==> src/rtl/spi_pkg.sv <==
// Shared types for the SPI command sequencer: default widths, FSM encoding
// and the packed command word layout {rw, addr, wdata}.
package spi_pkg;

    localparam int ADDR_WIDTH_DEF = 6;
    localparam int DATA_WIDTH_DEF = 20;

    typedef enum logic [2:0] {
        ST_IDLE      = 3'd0,
        ST_ISSUE     = 3'd1,
        ST_WAIT_ACK  = 3'd2,
        ST_WAIT_DONE = 3'd3,
        ST_RESP      = 3'd4
    } seq_state_t;

    typedef struct packed {
        logic                      rw;
        logic [ADDR_WIDTH_DEF-1:0] addr;
        logic [DATA_WIDTH_DEF-1:0] wdata;
    } spi_cmd_t;

    function automatic int cmd_width(input int aw, input int dw);
        return 1 + aw + dw;
    endfunction

endpackage

==> src/rtl/spi_cmd_fifo.sv <==
// Synchronous command FIFO; pointers carry one wrap bit so full and empty
// are distinguished without a separate counter.
module spi_cmd_fifo #(
    parameter int WIDTH = 27,
    parameter int DEPTH = 4
) (
    input  logic                     i_clk_sys,
    input  logic                     i_rst_n,
    input  logic                     i_push,
    input  logic                     i_pop,
    input  logic [WIDTH-1:0]         i_din,
    output logic [WIDTH-1:0]         o_dout,
    output logic                     o_full,
    output logic                     o_empty,
    output logic [$clog2(DEPTH):0]   o_level
);

    localparam int AW = $clog2(DEPTH);

    logic [WIDTH-1:0] mem [DEPTH];
    logic [AW:0]      wr_ptr;
    logic [AW:0]      rd_ptr;
    logic             do_push;
    logic             do_pop;

    assign do_push = i_push && !o_full;
    assign do_pop  = i_pop && !o_empty;

    always_ff @(posedge i_clk_sys or negedge i_rst_n) begin
        if (!i_rst_n) begin
            wr_ptr <= '0;
            rd_ptr <= '0;
        end else begin
            if (do_push) wr_ptr <= wr_ptr + 1'b1;
            if (do_pop)  rd_ptr <= rd_ptr + 1'b1;
        end
    end

    // Storage is not reset; occupancy is defined solely by the pointers.
    always_ff @(posedge i_clk_sys) begin
        if (do_push) mem[wr_ptr[AW-1:0]] <= i_din;
    end

    assign o_dout  = mem[rd_ptr[AW-1:0]];
    assign o_empty = (wr_ptr == rd_ptr);
    assign o_full  = (wr_ptr[AW] != rd_ptr[AW]) && (wr_ptr[AW-1:0] == rd_ptr[AW-1:0]);
    assign o_level = wr_ptr - rd_ptr;

endmodule

==> src/rtl/spi_cmd_sequencer.sv <==
// Buffers SPI read/write commands and issues them one at a time to the SPI
// controller, returning read data and flagging hung transfers.
module spi_cmd_sequencer
    import spi_pkg::*;
#(
    parameter int ADDR_WIDTH     = ADDR_WIDTH_DEF,
    parameter int DATA_WIDTH     = DATA_WIDTH_DEF,
    parameter int FIFO_DEPTH     = 4,
    parameter int TIMEOUT_CYCLES = 1024
) (
    input  logic                          i_clk_sys,
    input  logic                          i_rst_n,
    input  logic                          i_cmd_valid,
    output logic                          o_cmd_ready,
    input  logic                          i_cmd_rw,
    input  logic [ADDR_WIDTH-1:0]         i_cmd_addr,
    input  logic [DATA_WIDTH-1:0]         i_cmd_wdata,
    output logic                          o_rsp_valid,
    input  logic                          i_rsp_ready,
    output logic [ADDR_WIDTH-1:0]         o_rsp_addr,
    output logic [DATA_WIDTH-1:0]         o_rsp_rdata,
    output logic                          o_rsp_err,
    output logic                          o_start,
    output logic                          o_rw,
    output logic [ADDR_WIDTH-1:0]         o_address,
    output logic [DATA_WIDTH-1:0]         o_write_data,
    input  logic [DATA_WIDTH-1:0]         i_ctrl_rdata,
    input  logic                          i_ctrl_ready,
    input  logic                          i_err_clr,
    output logic                          o_timeout_err,
    output logic                          o_busy,
    output logic [$clog2(FIFO_DEPTH):0]   o_fifo_level
);

    localparam int CMD_W = cmd_width(ADDR_WIDTH, DATA_WIDTH);
    localparam int CNT_W = $clog2(TIMEOUT_CYCLES) + 1;
    localparam logic [CNT_W-1:0] TMO_LAST = CNT_W'(TIMEOUT_CYCLES - 1);

    seq_state_t       state_q;
    seq_state_t       state_d;
    logic [CMD_W-1:0] fifo_dout;
    logic             fifo_full;
    logic             fifo_empty;
    logic             pop;
    logic             set_err;
    logic             cap_rsp;
    logic             cap_tmo;
    logic             tmo_hit;
    logic             cnt_en;
    logic [CNT_W-1:0] tmo_cnt;

    spi_cmd_fifo #(
        .WIDTH (CMD_W),
        .DEPTH (FIFO_DEPTH)
    ) u_fifo (
        .i_clk_sys (i_clk_sys),
        .i_rst_n   (i_rst_n),
        .i_push    (i_cmd_valid),
        .i_pop     (pop),
        .i_din     ({i_cmd_rw, i_cmd_addr, i_cmd_wdata}),
        .o_dout    (fifo_dout),
        .o_full    (fifo_full),
        .o_empty   (fifo_empty),
        .o_level   (o_fifo_level)
    );

    assign o_cmd_ready = !fifo_full;
    assign o_busy      = (state_q != ST_IDLE) || !fifo_empty;
    assign tmo_hit     = (tmo_cnt == TMO_LAST);

    always_comb begin
        state_d = state_q;
        pop     = 1'b0;
        set_err = 1'b0;
        cap_rsp = 1'b0;
        cap_tmo = 1'b0;
        case (state_q)
            ST_IDLE: begin
                if (!fifo_empty && i_ctrl_ready) begin
                    pop     = 1'b1;
                    state_d = ST_ISSUE;
                end
            end
            ST_ISSUE: state_d = ST_WAIT_ACK;
            ST_WAIT_ACK: begin
                if (!i_ctrl_ready) begin
                    state_d = ST_WAIT_DONE;
                end else if (tmo_hit) begin
                    set_err = 1'b1;
                    cap_tmo = o_rw;
                    state_d = o_rw ? ST_RESP : ST_IDLE;
                end
            end
            ST_WAIT_DONE: begin
                if (i_ctrl_ready) begin
                    cap_rsp = o_rw;
                    state_d = o_rw ? ST_RESP : ST_IDLE;
                end else if (tmo_hit) begin
                    set_err = 1'b1;
                    cap_tmo = o_rw;
                    state_d = o_rw ? ST_RESP : ST_IDLE;
                end
            end
            ST_RESP: begin
                if (i_rsp_ready) state_d = ST_IDLE;
            end
            default: state_d = ST_IDLE;
        endcase
    end

    // The timeout counter restarts on every state change, so each handshake
    // phase gets its own full budget.
    assign cnt_en = ((state_q == ST_WAIT_ACK) || (state_q == ST_WAIT_DONE)) && (state_d == state_q);

    always_ff @(posedge i_clk_sys or negedge i_rst_n) begin
        if (!i_rst_n) begin
            state_q       <= ST_IDLE;
            o_start       <= 1'b0;
            o_rw          <= 1'b0;
            o_address     <= '0;
            o_write_data  <= '0;
            o_rsp_valid   <= 1'b0;
            o_rsp_addr    <= '0;
            o_rsp_rdata   <= '0;
            o_rsp_err     <= 1'b0;
            o_timeout_err <= 1'b0;
            tmo_cnt       <= '0;
        end else begin
            state_q     <= state_d;
            o_start     <= (state_d == ST_ISSUE);
            o_rsp_valid <= (state_d == ST_RESP);
            tmo_cnt     <= cnt_en ? tmo_cnt + CNT_W'(1) : '0;
            if (pop) {o_rw, o_address, o_write_data} <= fifo_dout;
            if (cap_rsp) begin
                o_rsp_addr  <= o_address;
                o_rsp_rdata <= i_ctrl_rdata;
                o_rsp_err   <= 1'b0;
            end else if (cap_tmo) begin
                o_rsp_addr  <= o_address;
                o_rsp_rdata <= '0;
                o_rsp_err   <= 1'b1;
            end
            // A timeout in the same cycle as a clear request keeps the flag set.
            if (set_err) begin
                o_timeout_err <= 1'b1;
            end else if (i_err_clr) begin
                o_timeout_err <= 1'b0;
            end
        end
    end

endmodule

==> config.mk <==
export PLATFORM = asap7
export DESIGN_NAME = spi_cmd_sequencer
export DESIGN_NICKNAME = d
export VERILOG_FILES = /design/src/rtl/spi_pkg.sv /design/src/rtl/spi_cmd_fifo.sv /design/src/rtl/spi_cmd_sequencer.sv
export SDC_FILE = /design/constraint.sdc
export NUM_CORES = 1
export LEC_CHECK = 0
export BUFFER_PORTS_ARGS = -buffer_cell BUFx2_ASAP7_75t_R
export CORE_MARGIN = 1
export CORE_UTILIZATION = 25
export CORNER = WC
export DETAILED_ROUTE_END_ITERATION = 16
export HOLD_SLACK_MARGIN = 3.0
export SYNTH_ARGS = -nofsm -noshare
export SYNTH_HDL_FRONTEND = slang
export SYNTH_HIERARCHICAL = 1
export SYNTH_MINIMUM_KEEP_SIZE = 0
export SYNTH_SLANG_ARGS = --single-unit
==> constraint.sdc <==
# times in ps, capacitances in fF
create_clock -name i_clk_sys -period 704 [get_ports i_clk_sys]
set_clock_uncertainty 15 [all_clocks]
set_input_delay 105.6 -clock i_clk_sys [delete_from_list [all_inputs] [get_ports i_clk_sys]]
set_output_delay 105.6 -clock i_clk_sys [all_outputs]
set_load 3 [all_outputs]
Yosys cells after proc, flatten, opt, wreduce, memory -nomap -nowiden
Memories as Yosys holds them, arrays and structs flattened. A register that Yosys moved wholly into a read port is not among the register bits.
Cells that the tools add are included.
W data, S select, Z words.

word-level totals
  flip-flop bits (word level) = 50
  bits in writable memories = 108
  input port bits = 53
  output and inout bits = 62
  memories kept = 1

memory list
  memory      depth  bits a word  read ports  clocked after Yosys merged registers in  wr ports  RTL line            text
  u_fifo.mem  4      27           1           1                                        1         spi_cmd_fifo.sv:20  logic [WIDTH-1:0] mem [DEPTH];

operators by class
  add/subtract/negate cells = 4
  equal/unequal tests = 11
  multiplexer cells = 30
  reduce and logical (&&, ||, !) cells = 14

operators with widths
  cell                     number
  $mux W20                 2
  $mux W3                  6
  $mux W1                  16
  $pmux W3 S5              1
  $mux W6                  2
  $add A11 B1 Y11 const B  1
  $eq A11 B10 Y1 const B   1
  $mux W11                 1
  $add A3 B1 Y3 const B    2
  $eq A3 B1 Y1 const B     2
  $eq A3 B2 Y1 const B     2
  $eq A3 B3 Y1             2
  $eq A3 B3 Y1 const B     2
  $logic_and A1 B1 Y1      5
  $pmux W1 S2              2
  $reduce_bool A2 Y1       2
  $logic_not A1 Y1         3
  $logic_not A3 Y1         1
  $reduce_bool A3 Y1       1
  $sub A3 B3 Y3            1
  $eq A2 B2 Y1             1
  $logic_or A1 B1 Y1       2
  $ne A1 B1 Y1             1

Longest topological paths before layout
Gate-level depths: netlist (run 1).

  depth after elaboration = 8
  gate-level depth with buffers = 10
  gate-level depth less buffers = 7

Modules after synthesis
Netlist (run 1), hierarchy kept.

by module, submodules not included
  module             times used  cells each  area an instance (um2)  seq. area each (um2)
  spi_cmd_fifo       1           587         79.301                  33.767
  spi_cmd_sequencer  1           312         46.977                  26.536

Worst setup path before layout (run 1)
Ideal clock, no wire load.

  path type = register -> register
  from = register u_fifo.wr_ptr[0]
  to = register u_fifo.rd_ptr[1]
  setup time = 34.2 ps
  arrival = 528.9 ps
  setup slack = 125.9 ps
  stages on the path, launching flop included = 10
  cell sequence = DFFASRHQNx1 -> XOR2x2 -> OR3x1 -> INVx1 -> INVx1 -> AND5x1 -> BUFx2 -> BUFx2 -> AND3x1 -> XNOR2x2

on the way
  word-level cells in the longest chain between the ends = 6

ends and longest elaborated chain
  element                 RTL line                 text
  from (decl)             spi_cmd_fifo.sv:21       logic [AW:0] wr_ptr;
  from (signal assigned)  spi_cmd_fifo.sv:34       if (do_push) wr_ptr <= wr_ptr + 1'b1;
  $eq A3 B3 Y1            spi_cmd_fifo.sv:45       assign o_empty = (wr_ptr == rd_ptr);
  via fifo_empty          spi_cmd_sequencer.sv:43  logic fifo_empty;
  $logic_not A1 Y1        spi_cmd_sequencer.sv:79  if (!fifo_empty && i_ctrl_ready) begin
  $logic_and A1 B1 Y1     spi_cmd_sequencer.sv:79
  $mux W1                 spi_cmd_sequencer.sv:79
  $mux W1                 spi_cmd_sequencer.sv:77  case (state_q)
  via pop                 spi_cmd_sequencer.sv:44  logic pop;
  $logic_and A1 B1 Y1     spi_cmd_fifo.sv:27       assign do_pop = i_pop && !o_empty;
  to (signal assigned)    spi_cmd_fifo.sv:35       if (do_pop) rd_ptr <= rd_ptr + 1'b1;
  to (decl)               spi_cmd_fifo.sv:22       logic [AW:0] rd_ptr;

The timed path passes the listed nets, and every way through them passes these cells.
A chain may end at the register's enable or synchronous reset.

Worst setup path after layout (run 1)
  from = register u_fifo.rd_ptr[1]
  to = output o_fifo_level[1]

on the way
  word-level cells in the longest chain between the ends = 1

ends and longest elaborated chain
  element        RTL line                 text
  $sub A3 B3 Y3  spi_cmd_fifo.sv:47       assign o_level = wr_ptr - rd_ptr;
  to (decl)      spi_cmd_sequencer.sv:32  output logic [$clog2(FIFO_DEPTH):0] o_fifo_level

No other way between the ends.

==> results by group, run 1 <==
Floorplanning
  – Top Ports: 115
  – Die height: 24.5 um
  – Die Width: 24.5 um
  – Initial Utilization: 25.5%
  – Row Count: 82
  – Core ar.: 496 um2
  – DIE AREA: 599 um2

Setup path
  – Most used cell, CP: BUFx2
  – Origin of the worst setup path: u_fifo/rd_ptr[1]$_DFFE_PN0P_
  – Crit start category: flip-flop
  – Worst r2r src: u_fifo/wr_ptr[1]$_DFFE_PN0P_
  – Crit-path max FO: 33
  – CP cell instances: BUFx2 > FAx1 > INVx1 > BUFx2
  – CP max stage delay: 120 ps
  – Worst Setup End Kind: primary output
  – Crit path DAT: 506 ps
  – Internal reg-to-reg setup slack: 96 ps
  – Critical Path RT: 583 ps
  – Crit-path slowest cell: FAx1
  – Critical path class: flip-flop to primary output

Detailed routing
  – Drt via density: 6.87
  – Wirelength per Cell: 2.32 um
  – WL final: 2750 um
  – Drt pass-1 iters: 4
  – Vias: 8131
  – ANT nets after route: 0
  – DR iter-0 viols: 175
  – DR DRC count: 0

Clock tree
  – PostCTS Resize Cnt: 0
  – Clock Latency Late Sink: 115 ps
  – Post-CTS Hold Fix Bufs: 1
  – CTS tree: done
  – Num CTS Buffers: 17
  – # clock sinks: 184
  – Post-CTS Setup Bufs: 0
  – Reg clk slew, reported paths: 21 ps
  – Max Buffers Root-to-Sink: 2
  – Root Buffer: BUFx8
  – H-tree lvl count: 4

Final layout
  – Most common cell after layout, fill and taps aside: BUFx2
  – Post-layout util: 28.7%
  – Antenna Cells: 0
  – Filler Cells Inserted: 2212
  – Area occupied by multi-input gates: 49.7 um2
  – P&R area growth vs syn: 12.6%
  – Layout cell share with drive strength beyond 1: 27.8%
  – Storage element area: 60.3 um2
  – Most frequent cells in the layout: 126 x BUFx2, 125 x INVx1, 108 x DFFHQNx1, 90 x NAND2x1
  – Nets: 1061

Status
  – Outcome: finished, final reports clean

Global route
  – Pin count of the biggest net entering global routing: 58
  – Gr usage total: 5.56%
  – Global-route wire length before repair: 4110 um
  – Number of global-route vias before repair: 7358
  – Total gr overflow: 0

Logic synthesis
  – Cell count after synthesis: 899
  – Mapped cell area: 126 um2
  – Synth Register Bits: 184
  – Syn_area_per_cell: 0.140 um2
  – Post-synthesis sequential area ratio: 47.8%
  – Number of synthesis warnings: 33
  – Async set-reset flop share out of synthesis: 41.3%
  – Main synth FF type: DFFHQNx1
  – Netlist cell types: 41

STA
  – Max Slew Vio Count: 0
  – Final setup fails: 0
  – Fmax: 1.59 GHz
  – Worst Tran Pin Value: 242 ps
  – Setup_tns: 0 ps
  – Final hold vios: 0
  – RSZ-0062 raised after global routing: no
  – Slew Limit Headroom: 24.3%
  – Final period util: 89.1%
  – Clock period minus worst slack: 627 ps

Power and ir drop
  – PwrDens: 9680 nW/um2
  – Worst VDD drop: 2.77 mV
  – Leak Pwr: 1390 nW

Place
  – Hpwl dp: 1870 um
  – Routability cong.: 0.545
  – PortBufs: 114

Hold path
  – Class of the worst hold path: primary input to flip-flop
  – Min-delay src: i_err_clr

Run
  – Max-Cap Viols: 0
## cells by family after synthesis
| group | share of synthesized area [%] |
|---|---|
| DFF | 47.8 |
| and+or+nand+nor | 13.9 |
| buffers and inverters | 12.9 |
| xor gates and xnor gates | 1.67 |
| adders and majority gates | 0.266 |
| AOI/OAI and AO/OA | 23.5 |
| other | 0.0693 |
## report_power, final
| group | leakage [nW] | internal (mW) | switching (mW) | total, mW |
|---|---|---|---|---|
| Sequential | 496 | 0.430 | 0.0707 | 0.502 |
| Combinational | 720 | 0.277 | 0.311 | 0.589 |
| Clock | 174 | 0.186 | 0.0996 | 0.286 |
| Total | 1390 | 0.893 | 0.482 | 1.38 |
## per-layer routing
layer  routed length [um]  track usage (%)  vias up  share of wire (%)
M1                      -                -     3120                  -
M2                   1170             12.9     4574                 43
M3                   1300             10.9      369                 47
M4                    219             2.08       68                8.0
M5                     60             1.27        0                2.2
M6                      0                0        0                  0
M7                      0                0        -                  0
## synth_stat cells (6+ instances only)
master | number | share of area, %
AND2x2 | 30 | 2.1
NAND2x1 | 90 | 6.2
OA21x2 | 31 | 2.5
BUFx2 | 55 | 3.2
INVx1 | 127 | 4.4
NOR2x1 | 30 | 2.1
DFFASRHQNx1 | 76 | 23
OR3x1 | 7 | 0.48
OAI22x1 | 54 | 6.2
XOR2x2 | 6 | 0.76
BUFx3 | 55 | 3.8
OA211x2 | 28 | 2.6
AOI22x1 | 6 | 0.69
AND3x1 | 16 | 1.1
AO22x1 | 20 | 2.1
AO32x1 | 54 | 5.0
DFFHQNx1 | 108 | 25
AO21x1 | 56 | 3.9
## flip-flops by register name, indices dropped and copies added, names as in the netlist
register,cells
u_fifo/rd_ptr,3
o_rsp_err,1
o_rw,1
o_rsp_addr,6
o_rsp_valid,1
u_fifo/mem,108
o_write_data,20
u_fifo/wr_ptr,3
o_rsp_rdata,20
o_start,1
o_address,6
state_q,2
o_timeout_err,1
tmo_cnt,11
## critical path: cells and delay by family (launching register included)
family,cells,cell delay [ps]
buf+inv,3,178
flops,1,91
fa+ha+maj,1,120
## stage by stage
stage / power, mW / std cells / setup WS (ps) / cell area [um2] / hold WS [ps]
global route: 1.43 / 1183 / 39.6 / 142 / 3.06
CTS: 1.38 / 1181 / 60.5 / 142 / 3.12
finish: 1.38 / 1183 / 76.9 / 142 / 7.43
global placement: 1.09 / 1149 / 114 / 134 / 63.0
floorplan: 1.05 / 973 / 126 / 130 / 61.1
detailed placement: 1.10 / 1149 / 103 / 134 / 63.6
## area by class of cell
type / instances / share of cell area [%]
inverters: 129 / 4.02
multi-input cells: 464 / 34.9
clock buffers: 26 / 5.38
well taps: 164 / 3.36
repair buffers: 135 / 7.07
clock inverters: 5 / 0.482
flip-flops and latches: 184 / 42.4
tie cells: 76 / 2.34
## path summary, 6_finish.rpt
kind                                                end  depth (start not counted)
setup / recovery                        o_fifo_level[1]                          4
hold / removal                o_timeout_err$_DFFE_PN0P_                          3
setup reg to reg           o_write_data[19]$_DFFE_PN0P_                          8
hold reg to reg              u_fifo/mem[0][4]$_DFFE_PP_                          1
max in group asynchronous   o_rsp_rdata[11]$_DFFE_PN0P_                          2
min in group asynchronous          tmo_cnt[4]$_DFF_PN0_                          1
Power figures use the tool's default switching activity.
==> inputs of run 2 (changes only) <==
--- a/config.mk
+++ b/config.mk
@@ -11,6 +11,7 @@
 export CORNER = WC
 export DETAILED_ROUTE_END_ITERATION = 16
 export HOLD_SLACK_MARGIN = 3.0
+export RECOVER_POWER = 50
 export SYNTH_ARGS = -nofsm -noshare
 export SYNTH_HDL_FRONTEND = slang
 export SYNTH_HIERARCHICAL = 1
==> run 2 against run 1 <==
  * Sequential share of layout area barely moved
  * Core utilization about the same
  * Cell count stayed put
  * Fmax fell by 0.62%
  * Sequential power is essentially flat
  * Non-clock buffer count unchanged
  * Combinational power hardly changed
  * Worst hold slack about the same
  * Power hardly changed
==> results by group, run 2 (synthesized netlist as in run 1, its figures left out) <==
STA
  – Final hold vios: 0
  – Clock period minus worst slack: 631 ps
  – Fmax: 1.58 GHz
  – Final setup fails: 0
  – Setup_tns: 0 ps
  – Max Slew Vio Count: 0
  – Final period util: 89.6%
  – Worst Tran Pin Value: 287 ps
  – Setup WS post-layout: 73.0 ps
  – Slew Limit Headroom: 10.4%
  – RSZ-0062 raised after global routing: no

Place
  – Routability cong.: 0.545
  – Hpwl dp: 1870 um
  – Dpl ws: 103 ps
  – PortBufs: 114

Hold path
  – Class of the worst hold path: primary input to flip-flop
  – Hold Crit Depth: 3

Detailed routing
  – Drt via density: 6.87
  – Drt pass-1 iters: 4
  – Wirelength per Cell: 2.32 um
  – WL final: 2750 um
  – DR DRC count: 0
  – DR iter-0 viols: 169
  – Vias: 8130
  – ANT nets after route: 0

Run
  – Max-Cap Viols: 0

Power and ir drop
  – Clock Power Share: 20.8%
  – Leak Pwr: 1390 nW
  – Worst VDD drop: 2.77 mV
  – PwrDens: 9680 nW/um2
  – Sw Ratio: 35.0%
  – Reg power frac: 36.4%
  – Switching Power: 482 uW
  – Internal power: 893 uW
  – Gate power share: 42.8%

Clock tree
  – Root Buffer: BUFx8
  – PostCTS Resize Cnt: 0
  – H-tree lvl count: 4
  – Max Buffers Root-to-Sink: 2
  – CTS tree: done
  – Reg clk slew, reported paths: 21 ps
  – Num CTS Buffers: 17
  – # clock sinks: 184
  – Clock Latency Late Sink: 115 ps

Final layout
  – Max reg flops: 108
  – Antenna Cells: 0
  – Layout cell share with drive strength beyond 1: 27.6%
  – Area occupied by multi-input gates: 49.6 um2
  – Nets: 1061
  – Most common cell after layout, fill and taps aside: BUFx2
  – P&R area growth vs syn: 12.5%
  – Storage element area: 60.3 um2
  – Most frequent cells in the layout: 128 x BUFx2, 126 x INVx1, 108 x DFFHQNx1, 90 x NAND2x1
  – Filler Cells Inserted: 2214

Global route
  – Pin count of the biggest net entering global routing: 58
  – Total gr overflow: 0
  – Gr usage total: 5.56%
  – Global-route wire length before repair: 4110 um
  – Number of global-route vias before repair: 7358

Status
  – Outcome: finished, final reports clean

Setup path
  – Crit start category: flip-flop
  – Crit-path max FO: 33
  – Crit path DAT: 510 ps
  – Worst Reg-to-Reg Cells: 7
  – Critical path class: flip-flop to primary output
  – Critical Path RT: 583 ps
  – Worst Setup End Kind: primary output
  – Internal reg-to-reg setup slack: 97 ps

Floorplanning
  – Die Width: 24.5 um
  – Row Count: 82
  – Die height: 24.5 um
  – DIE AREA: 599 um2
  – Initial Utilization: 25.5%
  – Top Ports: 115
  – Core ar.: 496 um2
==> run 2: metrics by stage <==
stage	total power [mW]	util [%]	cells	cell area, um2	hold slack (ps)
3_5_place_dp	1.10	26.9	1149	134	63.6
6_report	1.38	28.6	1183	142	7.43
5_1_grt	1.43	28.6	1183	142	3.06
4_1_cts	1.38	28.6	1181	142	3.12
2_1_floorplan	1.05	-	973	130	61.1
3_3_place_gp	1.09	26.9	1149	134	63.0
==> run 2: layout make-up <==
class | count | share of cell area (%)
clock buffers | 26 | 5.39
clock inverters | 5 | 0.482
inverters | 129 | 4.01
multi-input cells | 464 | 34.9
flip-flops and latches | 184 | 42.4
well taps | 164 | 3.37
tie cells | 76 | 2.34
repair buffers | 135 | 7.05
==> run 2: repair_timing <==
| item | CTS | global route |
|---|---|---|
| setup buffers | 0 | 0 |
| hold endpoints to repair | 1 | 2 |
| hold buffers | 1 | 2 |
==> run 2: critical path: stages, from the launching register on <==
cell and delay, ps:
DFFASRHQNx1 91, BUFx2 116, FAx1 123, INVx1 24, BUFx2 39
==> run 2: power groups by stage <==
stage / clock network, mW / logic, mW / registers [mW]
after global placement: 0 / 0.587 / 0.508
after global routing: 0.298 / 0.621 / 0.508
after floorplan: 0 / 0.555 / 0.498
after detailed placement: 0 / 0.591 / 0.509
after CTS: 0.290 / 0.592 / 0.502
final: 0.286 / 0.589 / 0.501
==> run 2: worst paths after layout <==
path / startpoint / end
worst max-delay path: u_fifo/rd_ptr[1]$_DFFE_PN0P_ / o_fifo_level[1]
worst min-delay path: i_err_clr / o_timeout_err$_DFFE_PN0P_
worst max register to register: u_fifo/wr_ptr[1]$_DFFE_PN0P_ / o_write_data[15]$_DFFE_PN0P_
worst min register to register: u_fifo/mem[0][4]$_DFFE_PP_ / u_fifo/mem[0][4]$_DFFE_PP_
max in group asynchronous: i_rst_n / o_rsp_rdata[17]$_DFFE_PN0P_
min in group asynchronous: i_rst_n / tmo_cnt[4]$_DFF_PN0_
==> run 2: metal layers <==
| layer | GRT usage [%] | routed length (um) |
|---|---|---|
| M7 | 0 | 0 |
| M6 | 0 | 0 |
| M5 | 1.27 | 61 |
| M4 | 2.08 | 221 |
| M3 | 10.9 | 1290 |
| M2 | 12.9 | 1170 |
